**src/rtl/snn_pkg.sv**
```systemverilog
// Shared types and helpers for the spiking-neuron datapath.
// Current width, Q0.16 fraction width, integrator FSM states, saturating add.
package snn_pkg;

   localparam int CURRENT_W = 16;
   localparam int FRAC_W    = 16;

   typedef enum logic {
      ACCUM = 1'b0,
      DECAY = 1'b1
   } state_t;

   // Unsigned add that clamps to all-ones instead of wrapping
   function automatic logic [CURRENT_W-1:0] sat_add(
      input logic [CURRENT_W-1:0] a,
      input logic [CURRENT_W-1:0] b
   );
      logic [CURRENT_W:0] s;
      s = {1'b0, a} + {1'b0, b};
      return s[CURRENT_W] ? {CURRENT_W{1'b1}} : s[CURRENT_W-1:0];
   endfunction

endpackage

```
**src/rtl/spike_event_fifo.sv**
```systemverilog
// Event buffer for presynaptic spike addresses.
// Ports: i_push/i_data in, i_pop/o_data out, o_full/o_empty status.
module spike_event_fifo
   import snn_pkg::*;
#(
   parameter int ADDR_W     = 4,
   parameter int FIFO_DEPTH = 4
) (
   input  logic              clk,
   input  logic              reset,
   input  logic              i_push,
   input  logic [ADDR_W-1:0] i_data,
   input  logic              i_pop,
   output logic [ADDR_W-1:0] o_data,
   output logic              o_full,
   output logic              o_empty
);

   localparam int PW = $clog2(FIFO_DEPTH);

   logic [ADDR_W-1:0] r_mem [FIFO_DEPTH];
   logic [PW:0]       r_wr_ptr;
   logic [PW:0]       r_rd_ptr;
   logic              w_do_push;
   logic              w_do_pop;

   // Extra MSB on each pointer tells full apart from empty
   assign o_empty = (r_wr_ptr == r_rd_ptr);
   assign o_full  = (r_wr_ptr[PW] != r_rd_ptr[PW]) &&
                    (r_wr_ptr[PW-1:0] == r_rd_ptr[PW-1:0]);

   assign w_do_push = i_push && !o_full;
   assign w_do_pop  = i_pop && !o_empty;
   assign o_data    = r_mem[r_rd_ptr[PW-1:0]];

   always_ff @(posedge clk) begin
      if (reset) begin
         r_wr_ptr <= '0;
         r_rd_ptr <= '0;
      end else begin
         if (w_do_push) r_wr_ptr <= r_wr_ptr + 1'b1;
         if (w_do_pop)  r_rd_ptr <= r_rd_ptr + 1'b1;
      end
   end

   always_ff @(posedge clk) begin
      if (w_do_push) r_mem[r_wr_ptr[PW-1:0]] <= i_data;
   end

endmodule

```
**src/rtl/spike_synapse_integrator.sv**
```systemverilog
// Buffers spike addresses, accumulates their weights, leaks and publishes per tick.
// Ports: spike handshake, weight-table write, timestep/decay_factor, current out.
module spike_synapse_integrator
   import snn_pkg::*;
#(
   parameter int ADDR_W     = 4,
   parameter int FIFO_DEPTH = 4
) (
   input  logic                 clk,
   input  logic                 reset,
   input  logic                 spike_valid,
   output logic                 spike_ready,
   input  logic [ADDR_W-1:0]    spike_addr,
   input  logic                 wt_wr_en,
   input  logic [ADDR_W-1:0]    wt_wr_addr,
   input  logic [CURRENT_W-1:0] wt_wr_data,
   input  logic                 timestep,
   input  logic [FRAC_W-1:0]    decay_factor,
   output logic [CURRENT_W-1:0] input_current,
   output logic                 current_valid,
   output logic                 overrun
);

   localparam int NWT = 2 ** ADDR_W;

   logic [CURRENT_W-1:0] r_wt [NWT];
   logic [CURRENT_W-1:0] r_wt_q;
   logic                 r_wt_vld;
   logic [CURRENT_W-1:0] r_acc;
   logic                 r_pending;
   logic [CURRENT_W-1:0] r_cur;
   logic                 r_cur_vld;
   logic                 r_overrun;
   state_t               r_state;
   state_t               w_state_nxt;

   logic                 w_push;
   logic                 w_pop;
   logic                 w_full;
   logic                 w_empty;
   logic [ADDR_W-1:0]    w_head;
   logic                 w_decay_en;
   logic [CURRENT_W-1:0] w_leak;
   logic [CURRENT_W-1:0] w_acc_n;

   assign spike_ready   = !w_full && !r_pending;
   assign w_push        = spike_valid && spike_ready;
   assign w_pop         = !w_empty;
   assign input_current = r_cur;
   assign current_valid = r_cur_vld;
   assign overrun       = r_overrun;

   spike_event_fifo #(
      .ADDR_W     (ADDR_W),
      .FIFO_DEPTH (FIFO_DEPTH)
   ) u_fifo (
      .clk     (clk),
      .reset   (reset),
      .i_push  (w_push),
      .i_data  (spike_addr),
      .i_pop   (w_pop),
      .o_data  (w_head),
      .o_full  (w_full),
      .o_empty (w_empty)
   );

   // Leak term: upper half of the 32-bit acc * Q0.16 product
   assign w_leak = CURRENT_W'(
      ({16'b0, r_acc} * {16'b0, decay_factor}) >> FRAC_W);
   assign w_acc_n = r_acc - w_leak;

   always_ff @(posedge clk) begin
      if (reset) begin
         for (int i = 0; i < NWT; i++) r_wt[i] <= '0;
      end else if (wt_wr_en) begin
         r_wt[wt_wr_addr] <= wt_wr_data;
      end
   end

   // Stage 1: pop head, read old table contents (write lands same edge)
   always_ff @(posedge clk) begin
      if (reset) begin
         r_wt_q   <= '0;
         r_wt_vld <= 1'b0;
      end else begin
         r_wt_q   <= r_wt[w_head];
         r_wt_vld <= w_pop;
      end
   end

   // Stage 2: accumulate; r_wt_vld is always clear while in DECAY
   always_ff @(posedge clk) begin
      if (reset) begin
         r_acc <= '0;
      end else if (w_decay_en) begin
         r_acc <= w_acc_n;
      end else if (r_wt_vld) begin
         r_acc <= sat_add(r_acc, r_wt_q);
      end
   end

   always_ff @(posedge clk) begin
      if (reset) begin
         r_pending <= 1'b0;
         r_overrun <= 1'b0;
      end else begin
         if (w_decay_en)    r_pending <= 1'b0;
         else if (timestep) r_pending <= 1'b1;
         if (timestep && r_pending) r_overrun <= 1'b1;
      end
   end

   always_ff @(posedge clk) begin
      if (reset) begin
         r_cur     <= '0;
         r_cur_vld <= 1'b0;
      end else begin
         r_cur_vld <= w_decay_en;
         if (w_decay_en) r_cur <= w_acc_n;
      end
   end

   always_ff @(posedge clk) begin
      if (reset) r_state <= ACCUM;
      else       r_state <= w_state_nxt;
   end

   // Enter DECAY once the edge leaves the pipe drained: an empty FIFO
   // with no push means no pop, so stage 2 is idle in DECAY too.
   always_comb begin
      w_state_nxt = r_state;
      unique case (r_state)
         ACCUM: begin
            if ((r_pending || timestep) && w_empty && !w_push)
               w_state_nxt = DECAY;
         end
         DECAY: w_state_nxt = ACCUM;
         default: w_state_nxt = ACCUM;
      endcase
   end

   always_comb begin
      w_decay_en = 1'b0;
      unique case (r_state)
         ACCUM:   w_decay_en = 1'b0;
         DECAY:   w_decay_en = 1'b1;
         default: w_decay_en = 1'b0;
      endcase
   end

endmodule

```
**config.mk**
```make
export PLATFORM = ihp-sg13g2
export DESIGN_NAME = spike_synapse_integrator
export DESIGN_NICKNAME = d
export VERILOG_FILES = /design/src/rtl/snn_pkg.sv /design/src/rtl/spike_event_fifo.sv /design/src/rtl/spike_synapse_integrator.sv
export SDC_FILE = /design/constraint.sdc
export NUM_CORES = 1
export LEC_CHECK = 0
export BUFFER_PORTS_ARGS = -buffer_cell sg13g2_buf_2
export CAP_MARGIN = 0
export CORE_MARGIN = 22
export CORE_UTILIZATION = 59
export CTS_CLUSTER_SIZE = 6
export DETAILED_ROUTE_END_ITERATION = 8
export PLACE_DENSITY = 0.8
export SLEW_MARGIN = 0
export SYNTH_ARGS = -nofsm -noshare
export SYNTH_HDL_FRONTEND = slang
export SYNTH_SLANG_ARGS = --single-unit
export TNS_END_PERCENT = 30
```
**constraint.sdc**
```tcl
create_clock -name clk -period 5.2 [get_ports clk]
set_clock_uncertainty 0.1 [all_clocks]
set_input_delay 0.52 -clock clk [delete_from_list [all_inputs] [get_ports clk]]
set_output_delay 0.52 -clock clk [all_outputs]
set_load 0.02 [all_outputs]
```
# Word level (Yosys, flattened, before mapping)
# Memories as Yosys holds them, arrays and structs flattened. A register that Yosys moved wholly into a read port is not among the register bits.
# Cells that the tools add are included.
dict set report word_totals {
  regBits 43
  latch_bits 0
  mem_bits_rw 272
  romBits 0
  in_bits 45
  out_inout_bits 19
  elab_cells 53
  mem_count 2
}
# memory depth word_bits rd rd_ports_with_merged_regs write_ports line
set mem_list {}
lappend mem_list {r_wt 16 16 1 1 16 spike_synapse_integrator.sv:26} ;# logic [CURRENT_W-1:0] r_wt [NWT];
lappend mem_list {u_fifo.r_mem 4 4 1 1 1 spike_event_fifo.sv:21} ;# logic [ADDR_W-1:0] r_mem [FIFO_DEPTH];
dict set report op_classes {
  n_addsub 4
  n_mul 1
  div_mod_pow 0
  n_lt_le_gt_ge 0
  eq_ne 3
  shift 0
  n_mux 18
  n_bitwise 1
  reduce_logical 15
}
# operator count
set ops {}
lappend ops {{16-bit 2-to-1 mux} 4}
lappend ops {{16-bit by 16-bit multiplier with 32-bit output} 1}
lappend ops {{16-bit by 16-bit adder with 17-bit output} 1}
lappend ops {{16-bit OR reduction} 1}
lappend ops {{16-bit subtractor} 1}
lappend ops {{1-bit 2-to-1 mux} 9}
lappend ops {{1-bit logical AND} 7}
lappend ops {{3-bit by 1-bit adder with 3-bit output, second input constant} 2}
lappend ops {{1-bit zero test} 4}
lappend ops {{2-bit 2-to-1 mux} 2}
lappend ops {{4-bit 2-to-1 mux} 1}
lappend ops {{1-bit case mux with 2 select lines} 2}
lappend ops {{3-bit equality test} 1}
lappend ops {{2-bit equality test} 1}
lappend ops {{2-bit nonzero test} 1}
lappend ops {{2-bit OR reduction} 1}
lappend ops {{1-bit logical OR} 1}
lappend ops {{1-bit inequality test} 1}
lappend ops {{1-bit inverter} 1}

# Longest topological paths before layout
# Gate-level depths: netlist of run 1.
dict set report logic_depth {
  word_depth 9
  depth_mapped 45
  depth_no_buf 31
}

# Cells and area by module
# From an unflattened synthesis of run 1, not the netlist that was laid out.
dict set report unflattened {
  cells_unflattened 3779
  area_unflattened_um2 51536.1
}
# mod instances cells_each area_per_inst_um2 seq_area_each_um2
set modules_own_cells {}
lappend modules_own_cells {spike_synapse_integrator 1 3697 49480.4 15137.5}
lappend modules_own_cells {spike_event_fifo 1 82 2055.7 1175.7}

# Least setup slack after synthesis of run 1
# No wires, ideal clock.
dict set report synth_timing {
  kind {input-to-reg}
  start {input port decay_factor[2]}
  end {register r_cur[15], in the netlist input_current[15]}
  setup_ns 0.128
  t_arrival_ns 4.899
  required_ns 4.972
  path_slack_ns 0.073
  stages 43
  path_buffers 12
  cell_sequence {buf_4 -> nand2_1 -> xnor2_1 -> xnor2_1 -> a21o_1 -> buf_2 -> nand3_1 -> and3_1 -> buf_2 -> or3_1 -> buf_8 -> a21o_1 -> buf_4 -> and3_1 -> buf_2 -> o21ai_1 -> buf_2 -> and2_1 -> (+7 left out) -> a221oi_1 -> o21ai_1 -> buf_4 -> a22oi_1 -> nand3b_1 -> buf_4 -> xnor2_1 -> buf_8 -> a221oi_1 -> or4_2 -> o21ai_1 -> a221oi_1 -> o21ai_1 -> a21oi_2 -> o21ai_1 -> a22oi_1 -> xnor2_1 -> o21ai_1}
}
dict set report synth_via {
  elab_chain_cells 2
}
# element line
set synth_rtl {}
lappend synth_rtl {{from (decl)} spike_synapse_integrator.sv:18} ;# input logic [FRAC_W-1:0] decay_factor,
lappend synth_rtl {{16-bit by 16-bit multiplier with 32-bit output} spike_synapse_integrator.sv:69} ;# ({16'b0, r_acc} * {16'b0, decay_factor}) >> FRAC_W);
lappend synth_rtl {{16-bit subtractor} spike_synapse_integrator.sv:70} ;# assign w_acc_n = r_acc - w_leak;
lappend synth_rtl {{to (signal assigned)} spike_synapse_integrator.sv:119} ;# if (w_decay_en) r_cur <= w_acc_n;
lappend synth_rtl {{to (decl)} spike_synapse_integrator.sv:31} ;# logic [CURRENT_W-1:0] r_cur;
# Every way passes these cells.
# A chain may end at the register's enable or synchronous reset.

# Worst setup path in the final report of run 1
dict set report layout_timing {
  start {input port decay_factor[6]}
  end {register r_acc[15]}
}
dict set report layout_via {
  elab_chain_cells 3
}
# element line
set layout_rtl {}
lappend layout_rtl {{16-bit by 16-bit multiplier with 32-bit output} spike_synapse_integrator.sv:69}
lappend layout_rtl {{16-bit subtractor} spike_synapse_integrator.sv:70}
lappend layout_rtl {{16-bit 2-to-1 mux} spike_synapse_integrator.sv:95} ;# end else if (w_decay_en) begin
lappend layout_rtl {{to (signal assigned)} spike_synapse_integrator.sv:96} ;# r_acc <= w_acc_n;
lappend layout_rtl {{to (signal assigned)} spike_synapse_integrator.sv:98} ;# r_acc <= sat_add(r_acc, r_wt_q);
lappend layout_rtl {{to (decl)} spike_synapse_integrator.sv:29} ;# logic [CURRENT_W-1:0] r_acc;
# Every way passes these cells.

==> flow_metrics.py, run 1 <==
metrics = {
    "die": {
        "fp.coreArea_um2": 91700,
        "die_x_um": 348,
        "start_util_pct": 59.3,
        "die_y_um": 348,
        "dieArea_um2": 121000,
        "io_pins": 64,
        "n_tap_cell": 0,
        "num_rows": 80,
    },
    "global_route": {
        "antenna_found_initial": 0,
        "grt_pass1_vias": 27800,
        "grt_max_degree": 9,
        "grt_pass1_wl_mm": 178,
        "grt_overflow": 0,
        "grt.total_usage_pct": 11.9,
    },
    "synth": {
        "ys_seq_area_share_pct": 30.0,
        "synthXorXnorAreaFrac_pct": 12.0,
        "yosys-top-cells-area": "dfrbpq_1 (30%), nand2_1 (12%), xnor2_1 (9.1%)",
        "yosys.area_share.simple_pct": 24.8,
        "synth.yosys.warnings": 1,
        "synthCells": 3946,
        "synth_comb_area_leader": "simple AND/OR/NAND/NOR gates",
        "synth_compound_area_share_pct": 15.7,
        "ys_types": 42,
        "synth_top_cell_area_share_pct": 30.0,
        "syn_avg_cell_area_um2": 13.8,
        "synth_mux_area_share_pct": 6.96,
        "ys_ff_latch": 333,
        "synth_area_leader_cell": "dfrbpq_1",
        "syn-cell-area_um2": 54400,
    },
    "finish": {
        "layout-drive-gt1-share_pct": 8.60,
        "areaGrowthSynthToFinish_pct": 18.2,
        "antennaDiodeCount": 0,
        "multi_input_area_um2": 32600,
        "fin_cells": 5010,
        "final_util_pct": 70.0,
        "fillCellCount": 4343,
        "nNetsFinal": 5056,
        "final_area_um2": 64200,
        "seq_area_um2": 16300,
    },
    "timing": {
        "slew_violations": 0,
        "min_period_ns": 5.35,
        "setup_viol": 8,
        "rsz0062_at_grt": "yes",
        "setup_ws_ns": -0.148,
        "hold_viol_final": 0,
        "maxSlewHeadroom_pct": 67.8,
        "drv_fanout": 0,
        "period_share_pct": 103,
        "fmax_mhz": 187,
        "worst_pin_slew_ns": 0.807,
    },
    "power": {
        "total_leakage_power_uw": 2.12,
        "intPower_uw": 8770,
        "p_seq_share_pct": 29.5,
        "vdd_drop_max_v": 0.00858,
        "pwr-share-comb_pct": 49.8,
        "power_frac_clock_pct": 20.6,
        "power_uw": 12900,
        "power.switching_uw": 4100,
        "power_density_nw_per_um2": 200,
        "swShare_pct": 31.9,
    },
    "place": {
        "place_congestion": 0.515,
        "place_ws_ns": -0.396,
        "io_buffers": 63,
        "placed_cell_area_um2": 59200,
        "placedCellCount": 4810,
        "hpwl_mm": 89.9,
    },
    "clocking": {
        "h-tree-depth": 3,
        "clkLatencyLatePin_ns": 0.28,
        "cts_root_buffer": "buf_16",
        "cts_tree": "built",
        "clockBufferDepth": 3,
        "cts.clk_slew.worst_paths_ns": 0.02,
        "clock_sinks": 333,
        "cts-buffers-inserted": 65,
        "cts_hold_buffers": 0,
    },
    "routing": {
        "dr_total_vias": 30300,
        "ant_nets": 0,
        "drcViolationCount": 0,
        "vias_per_cell": 6.06,
        "routed_wl_mm": 118,
        "drt-initial-drc-count": 2116,
        "drtPass1Iterations": 5,
        "wl_per_cell_um": 23.5,
    },
    "hold_path": {
        "min_path_type": "register to register",
        "worstHoldEndpoint": "r_wt[1][13]$_SDFFCE_PN0P_",
        "hold_start": "r_wt[1][13]$_SDFFCE_PN0P_",
        "hold_depth": 2,
    },
    "setup_path": {
        "start_kind": "input port",
        "reg2reg_depth": 41,
        "path_buf_inv": 12,
        "crit_top_cell": "o21ai_1",
        "critical_path.max_stage_delay_ns": 0.27,
        "crit_path_max_fanout": 7,
        "cp.required_ns": 5.24,
        "critical_path.endpoint_type": "register",
        "reg2reg_setup_slack_ns": -0.07,
        "rr_endpoint": "r_acc[15]$_SDFFE_PP0P_",
        "r2r-start": "r_acc[9]$_SDFFE_PP0P_",
        "critPathArrivalTime_ns": 5.39,
        "path_delay_family": "compound AO/OA/AOI/OAI gates",
        "critical_path_class": "input port to register",
        "cp_slowest_cell": "or4_2",
    },
    "status": {
        "status": "finished, violations left",
        "violations": "setup timing",
    },
    "job": {
        "drv_cap": 0,
    },
}
## worst min-delay path, cell delays in order, from the launching register on
cell	delay (ns)
dfrbpq_1	0.17
nand2_1	0.04
o21ai_1	0.05
## cell families after synthesis
group                  count (synthesis)
other                                  1
AO/OA/AOI/OAI                        871
buffers and inverters                527
flip-flops                           333
AND/OR/NAND/NOR                     1650
XOR/XNOR                             448
multiplexers                         116
## layer usage
layer,vias up,global-route usage [%],wire length [um]
Metal1,15300,-,-
Metal2,13700,31.6,62400
Metal3,1363,16.9,45600
Metal4,8,0.655,9500
Metal5,-,0,24
## synth_stat cells
master      n
buf_2      56
nor4_1     14
nor2_2      5
nand2_2    20
inv_1      85
inv_2       3
buf_1     282
buf_16     27
buf_4      30
a22oi_1    78
mux2_1     32
a21oi_1   167
nor2b_1    24
nor3_1     43
xnor2_1   339
and4_1     12
nand3_1    67
mux4_1     84
and3_1     16
a21o_2      3
and2_1    125
or4_2       1
xor2_1    109
nand2_1   892
and3_2      1
buf_8      44
dfrbpq_1  333
nor2b_2     1
or4_1       4
nor4_2      3
or2_1      86
a21oi_2    10
and4_2      1
a21o_1     70
nand3b_1   16
a221oi_1   36
or3_1      14
nand4_1    50
tiehi       1
nor2_1    202
o21ai_1   507
nand2b_1   53
## power by group through the flow
stage / sequential, uW / combinational, uW / clock, uW
3_5_place_dp: 3820 / 5970 / 0
2_1_floorplan: 3790 / 4680 / 0
6_report: 3800 / 6420 / 2660
3_3_place_gp: 3820 / 5880 / 0
5_1_grt: 3820 / 6910 / 2750
4_1_cts: 3800 / 6040 / 2660
## cell usage in the layout (no fill, tap or decap), types with 72 or more instances in the layout
| cell type | synthesis | routed |
|---|---|---|
| tiehi | 1 | 333 |
| nand2_1 | 892 | 863 |
| or2_1 | 86 | 86 |
| xor2_1 | 109 | 109 |
| mux4_1 | 84 | 84 |
| o21ai_1 | 507 | 507 |
| inv_1 | 85 | 85 |
| dfrbpq_1 | 333 | 321 |
| xnor2_1 | 339 | 339 |
| a22oi_1 | 78 | 78 |
| nor2_1 | 202 | 195 |
| buf_16 | 27 | 72 |
| buf_2 | 56 | 173 |
| buf_1 | 282 | 869 |
| and2_1 | 125 | 125 |
| a21oi_1 | 167 | 151 |
## through the flow
step	hold slack, ns	TNS, ns
CTS	0.193	0
floorplan	0.172	0
global placement	0.174	-1.29
finish	0.189	-0.547
global route	0.204	-4.01
detailed placement	0.185	-3.19
## final cells by class
class	instances	share of cell area [%]
clock buffers	66	4.63
multi-input cells	3085	50.8
flip-flops and latches	333	25.4
inverters	88	0.754
repair buffers	1105	14.6
tie cells	333	3.76
## what timing repair did
action,4_1_cts,5_1_grt
setup endpoints to repair,5,16
gates resized for setup,5,211
pin swaps,15,255
setup buffers,11,125
## registers in the layout, summed over array words and instances, names as in the netlist, named ones only
| name | count |
|---|---|
| current_valid | 1 |
| input_current | 16 |
| overrun | 1 |
| r_acc | 16 |
| r_pending | 1 |
| r_state | 1 |
| r_wt | 256 |
| r_wt_q | 16 |
| r_wt_vld | 1 |
| u_fifo.r_mem | 16 |
| u_fifo.r_rd_ptr | 3 |
| u_fifo.r_wr_ptr | 3 |
## how the worst max path moves through the flow
stage | startpoint | endpoint | cells after the start
6_report | decay_factor[6] | r_acc[15]$_SDFFE_PP0P_ | 42
5_1_grt | r_acc[7]$_SDFFE_PP0P_ | r_acc[15]$_SDFFE_PP0P_ | 42
4_1_cts | decay_factor[4] | r_acc[15]$_SDFFE_PP0P_ | 39
3_5_place_dp | decay_factor[4] | r_acc[15]$_SDFFE_PP0P_ | 36
3_3_place_gp | decay_factor[4] | r_acc[13]$_SDFFE_PP0P_ | 38
2_1_floorplan | decay_factor[2] | input_current[15]$_SDFFE_PP0P_ | 43
(Power assumes the default switching activity.)
==> run 2: changes to the inputs <==
--- a/config.mk
+++ b/config.mk
@@ -8,10 +8,10 @@
 export BUFFER_PORTS_ARGS = -buffer_cell sg13g2_buf_2
 export CAP_MARGIN = 0
 export CORE_MARGIN = 22
-export CORE_UTILIZATION = 59
+export CORE_UTILIZATION = 60
 export CTS_CLUSTER_SIZE = 6
 export DETAILED_ROUTE_END_ITERATION = 8
-export PLACE_DENSITY = 0.8
+export PLACE_DENSITY = 0.78
 export SLEW_MARGIN = 0
 export SYNTH_ARGS = -nofsm -noshare
 export SYNTH_HDL_FRONTEND = slang
==> constraint.sdc (replaced) <==
create_clock -name clk -period 5.7 [get_ports clk]
set_clock_uncertainty 0.1 [all_clocks]
set_input_delay 0.57 -clock clk [delete_from_list [all_inputs] [get_ports clk]]
set_output_delay 0.57 -clock clk [all_outputs]
set_load 0.02 [all_outputs]
==> run 2 against run 1 <==
  * The flow now finishes without violations
  * Sequential share of layout area up 2.2 points
  * Register-to-register slack better by 0.41 ns
  * Die area down 1.5%
  * Cell count down 11%
  * Design area down 7.9%
  * First-iteration DRC count down 17%
  * Critical path depth down 5
  * Largest power group unchanged
  * Highest routed layer unchanged
==> flow_metrics.py, run 2 (synthesis results as in run 1) <==
metrics = {
    "status": {
        "status": "completed",
    },
    "timing": {
        "setup_viol": 0,
        "slew_violations": 0,
        "worst_pin_slew_ns": 0.828,
        "min_period_ns": 5.44,
        "hold_viol_final": 0,
        "setup_ws_ns": 0.261,
        "finalSetupTns_ns": 0,
        "drv_fanout": 0,
        "maxSlewHeadroom_pct": 67.0,
        "fmax_mhz": 184,
        "period_share_pct": 95.4,
    },
    "power": {
        "power.switching_uw": 3560,
        "power_density_nw_per_um2": 189,
        "p_seq_share_pct": 31.1,
        "vdd_drop_max_v": 0.0115,
        "pwr-share-comb_pct": 47.3,
        "total_leakage_power_uw": 2.22,
        "power_frac_clock_pct": 21.6,
        "intPower_uw": 7610,
        "swShare_pct": 31.8,
    },
    "setup_path": {
        "cp_slowest_cell": "or4_2",
        "crit_top_cell": "o21ai_1",
        "start_kind": "input port",
        "cp.required_ns": 5.74,
        "critical_path.endpoint_type": "register",
        "critical_path.max_stage_delay_ns": 0.26,
        "crit_path_max_fanout": 8,
        "critPathArrivalTime_ns": 5.48,
        "critical_path_class": "input port to register",
    },
    "routing": {
        "dr_wl_metal4_mm": 6.01,
        "wl_per_cell_um": 23.8,
        "wl_metal2_mm": 57.7,
        "drcViolationCount": 0,
        "routed_wl_mm": 107,
        "dr_wl_metal3_mm": 42.9,
        "dr_total_vias": 27500,
        "vias_per_cell": 6.14,
        "drtPass1Iterations": 5,
        "ant_nets": 0,
        "drt-initial-drc-count": 1748,
    },
    "die": {
        "fp.coreArea_um2": 89700,
        "io_pins": 64,
        "num_rows": 79,
        "dieArea_um2": 119000,
        "die_y_um": 345,
        "n_tap_cell": 0,
        "die_x_um": 345,
        "start_util_pct": 60.6,
    },
    "global_route": {
        "antenna_found_initial": 1,
        "grt.total_usage_pct": 11.3,
        "grt_max_degree": 9,
        "grt_pass1_wl_mm": 165,
        "grt_pass1_vias": 25900,
        "grt_overflow": 0,
    },
    "finish": {
        "final_common_cell": "nand2_1",
        "nNetsFinal": 4523,
        "antennaDiodeCount": 0,
        "layout-drive-gt1-share_pct": 6.10,
        "fillCellCount": 4572,
        "multi_input_area_um2": 32400,
        "seq_area_um2": 16300,
        "largest_reg_flops": 256,
        "fin_cells": 4477,
        "final_util_pct": 66.0,
        "regMostFlops": "r_wt",
        "areaGrowthSynthToFinish_pct": 8.87,
        "layout_common_cells": "nand2_1 (888), o21ai_1 (507), buf_1 (440)",
    },
    "place": {
        "placedCellCount": 4338,
        "place_congestion": 0.507,
        "place_ws_ns": -0.0532,
        "hpwl_mm": 84.6,
        "io_buffers": 63,
    },
    "clocking": {
        "cts.clk_slew.worst_paths_ns": 0.02,
        "clkLatencyLatePin_ns": 0.27,
        "clockBufferDepth": 3,
        "cts_tree": "built",
        "cts_root_buffer": "buf_16",
        "cts_hold_buffers": 0,
        "clock_sinks": 333,
        "h-tree-depth": 3,
        "cts-buffers-inserted": 65,
    },
    "job": {
        "drv_cap": 0,
    },
    "hold_path": {
        "min_path_type": "register to register",
    },
}
## run 2: critical path, delay by kind of cell
| family | cells | cell delay (ns) |
|---|---|---|
| simple gates | 10 | 1.25 |
| compound gates | 13 | 1.68 |
| buf+inv | 6 | 0.65 |
| xor+xnor | 8 | 1.33 |
## run 2: power by group through the flow
stage | combinational [uW] | clock, uW | sequential (uW)
finish | 5280 | 2420 | 3470
global route | 5650 | 2500 | 3490
CTS | 5100 | 2420 | 3470
detailed placement | 5070 | 0 | 3490
global placement | 5000 | 0 | 3490
floorplan | 4270 | 0 | 3460
## run 2: layout make-up
class                           instances  area share (%)
Multi-Input combinational cell       3085            54.8
Sequential cell                       333            27.6
Tie cell                              333            4.08
Clock buffer                           66            5.02
Inverter                               88           0.818
Timing Repair Buffer                  572            7.69
## run 2: per-layer routing
metal   vias up  global-route usage [%]  part of all wire (%)
Metal4        6                   0.388                   5.6
Metal5        -                       0                 0.059
Metal3      928                    16.6                    40
Metal1    14200                       -                     -
Metal2    12400                    29.5                    54
## run 2: final timing paths
| kind | slack [ns] | to | startpoint | depth (start not counted) |
|---|---|---|---|---|
| max | 0.26 | r_acc[15]$_SDFFE_PP0P_ | decay_factor[6] | 37 |
| min | 0.18 | overrun$_SDFFE_PP0P_ | overrun$_SDFFE_PP0P_ | 2 |
| max reg2reg | 0.34 | r_acc[15]$_SDFFE_PP0P_ | r_acc[1]$_SDFFE_PP0P_ | 36 |
| min reg2reg | 0.18 | overrun$_SDFFE_PP0P_ | overrun$_SDFFE_PP0P_ | 2 |
## run 2: timing repair
action	in CTS	in global routing
setup buffers	0	73
endpoints found under the setup margin	0	13
resized for setup	0	62
## run 2: per-stage QoR
stage          hold slack [ns]  cell area (um^2)  power (uW)
3_5_place_dp             0.180             55400        8560
6_report                 0.180             59200       11200
4_1_cts                  0.186             58400       11000
5_1_grt                  0.200             59200       11600
2_1_floorplan            0.172             56800        7730
3_3_place_gp             0.178             55400        8480
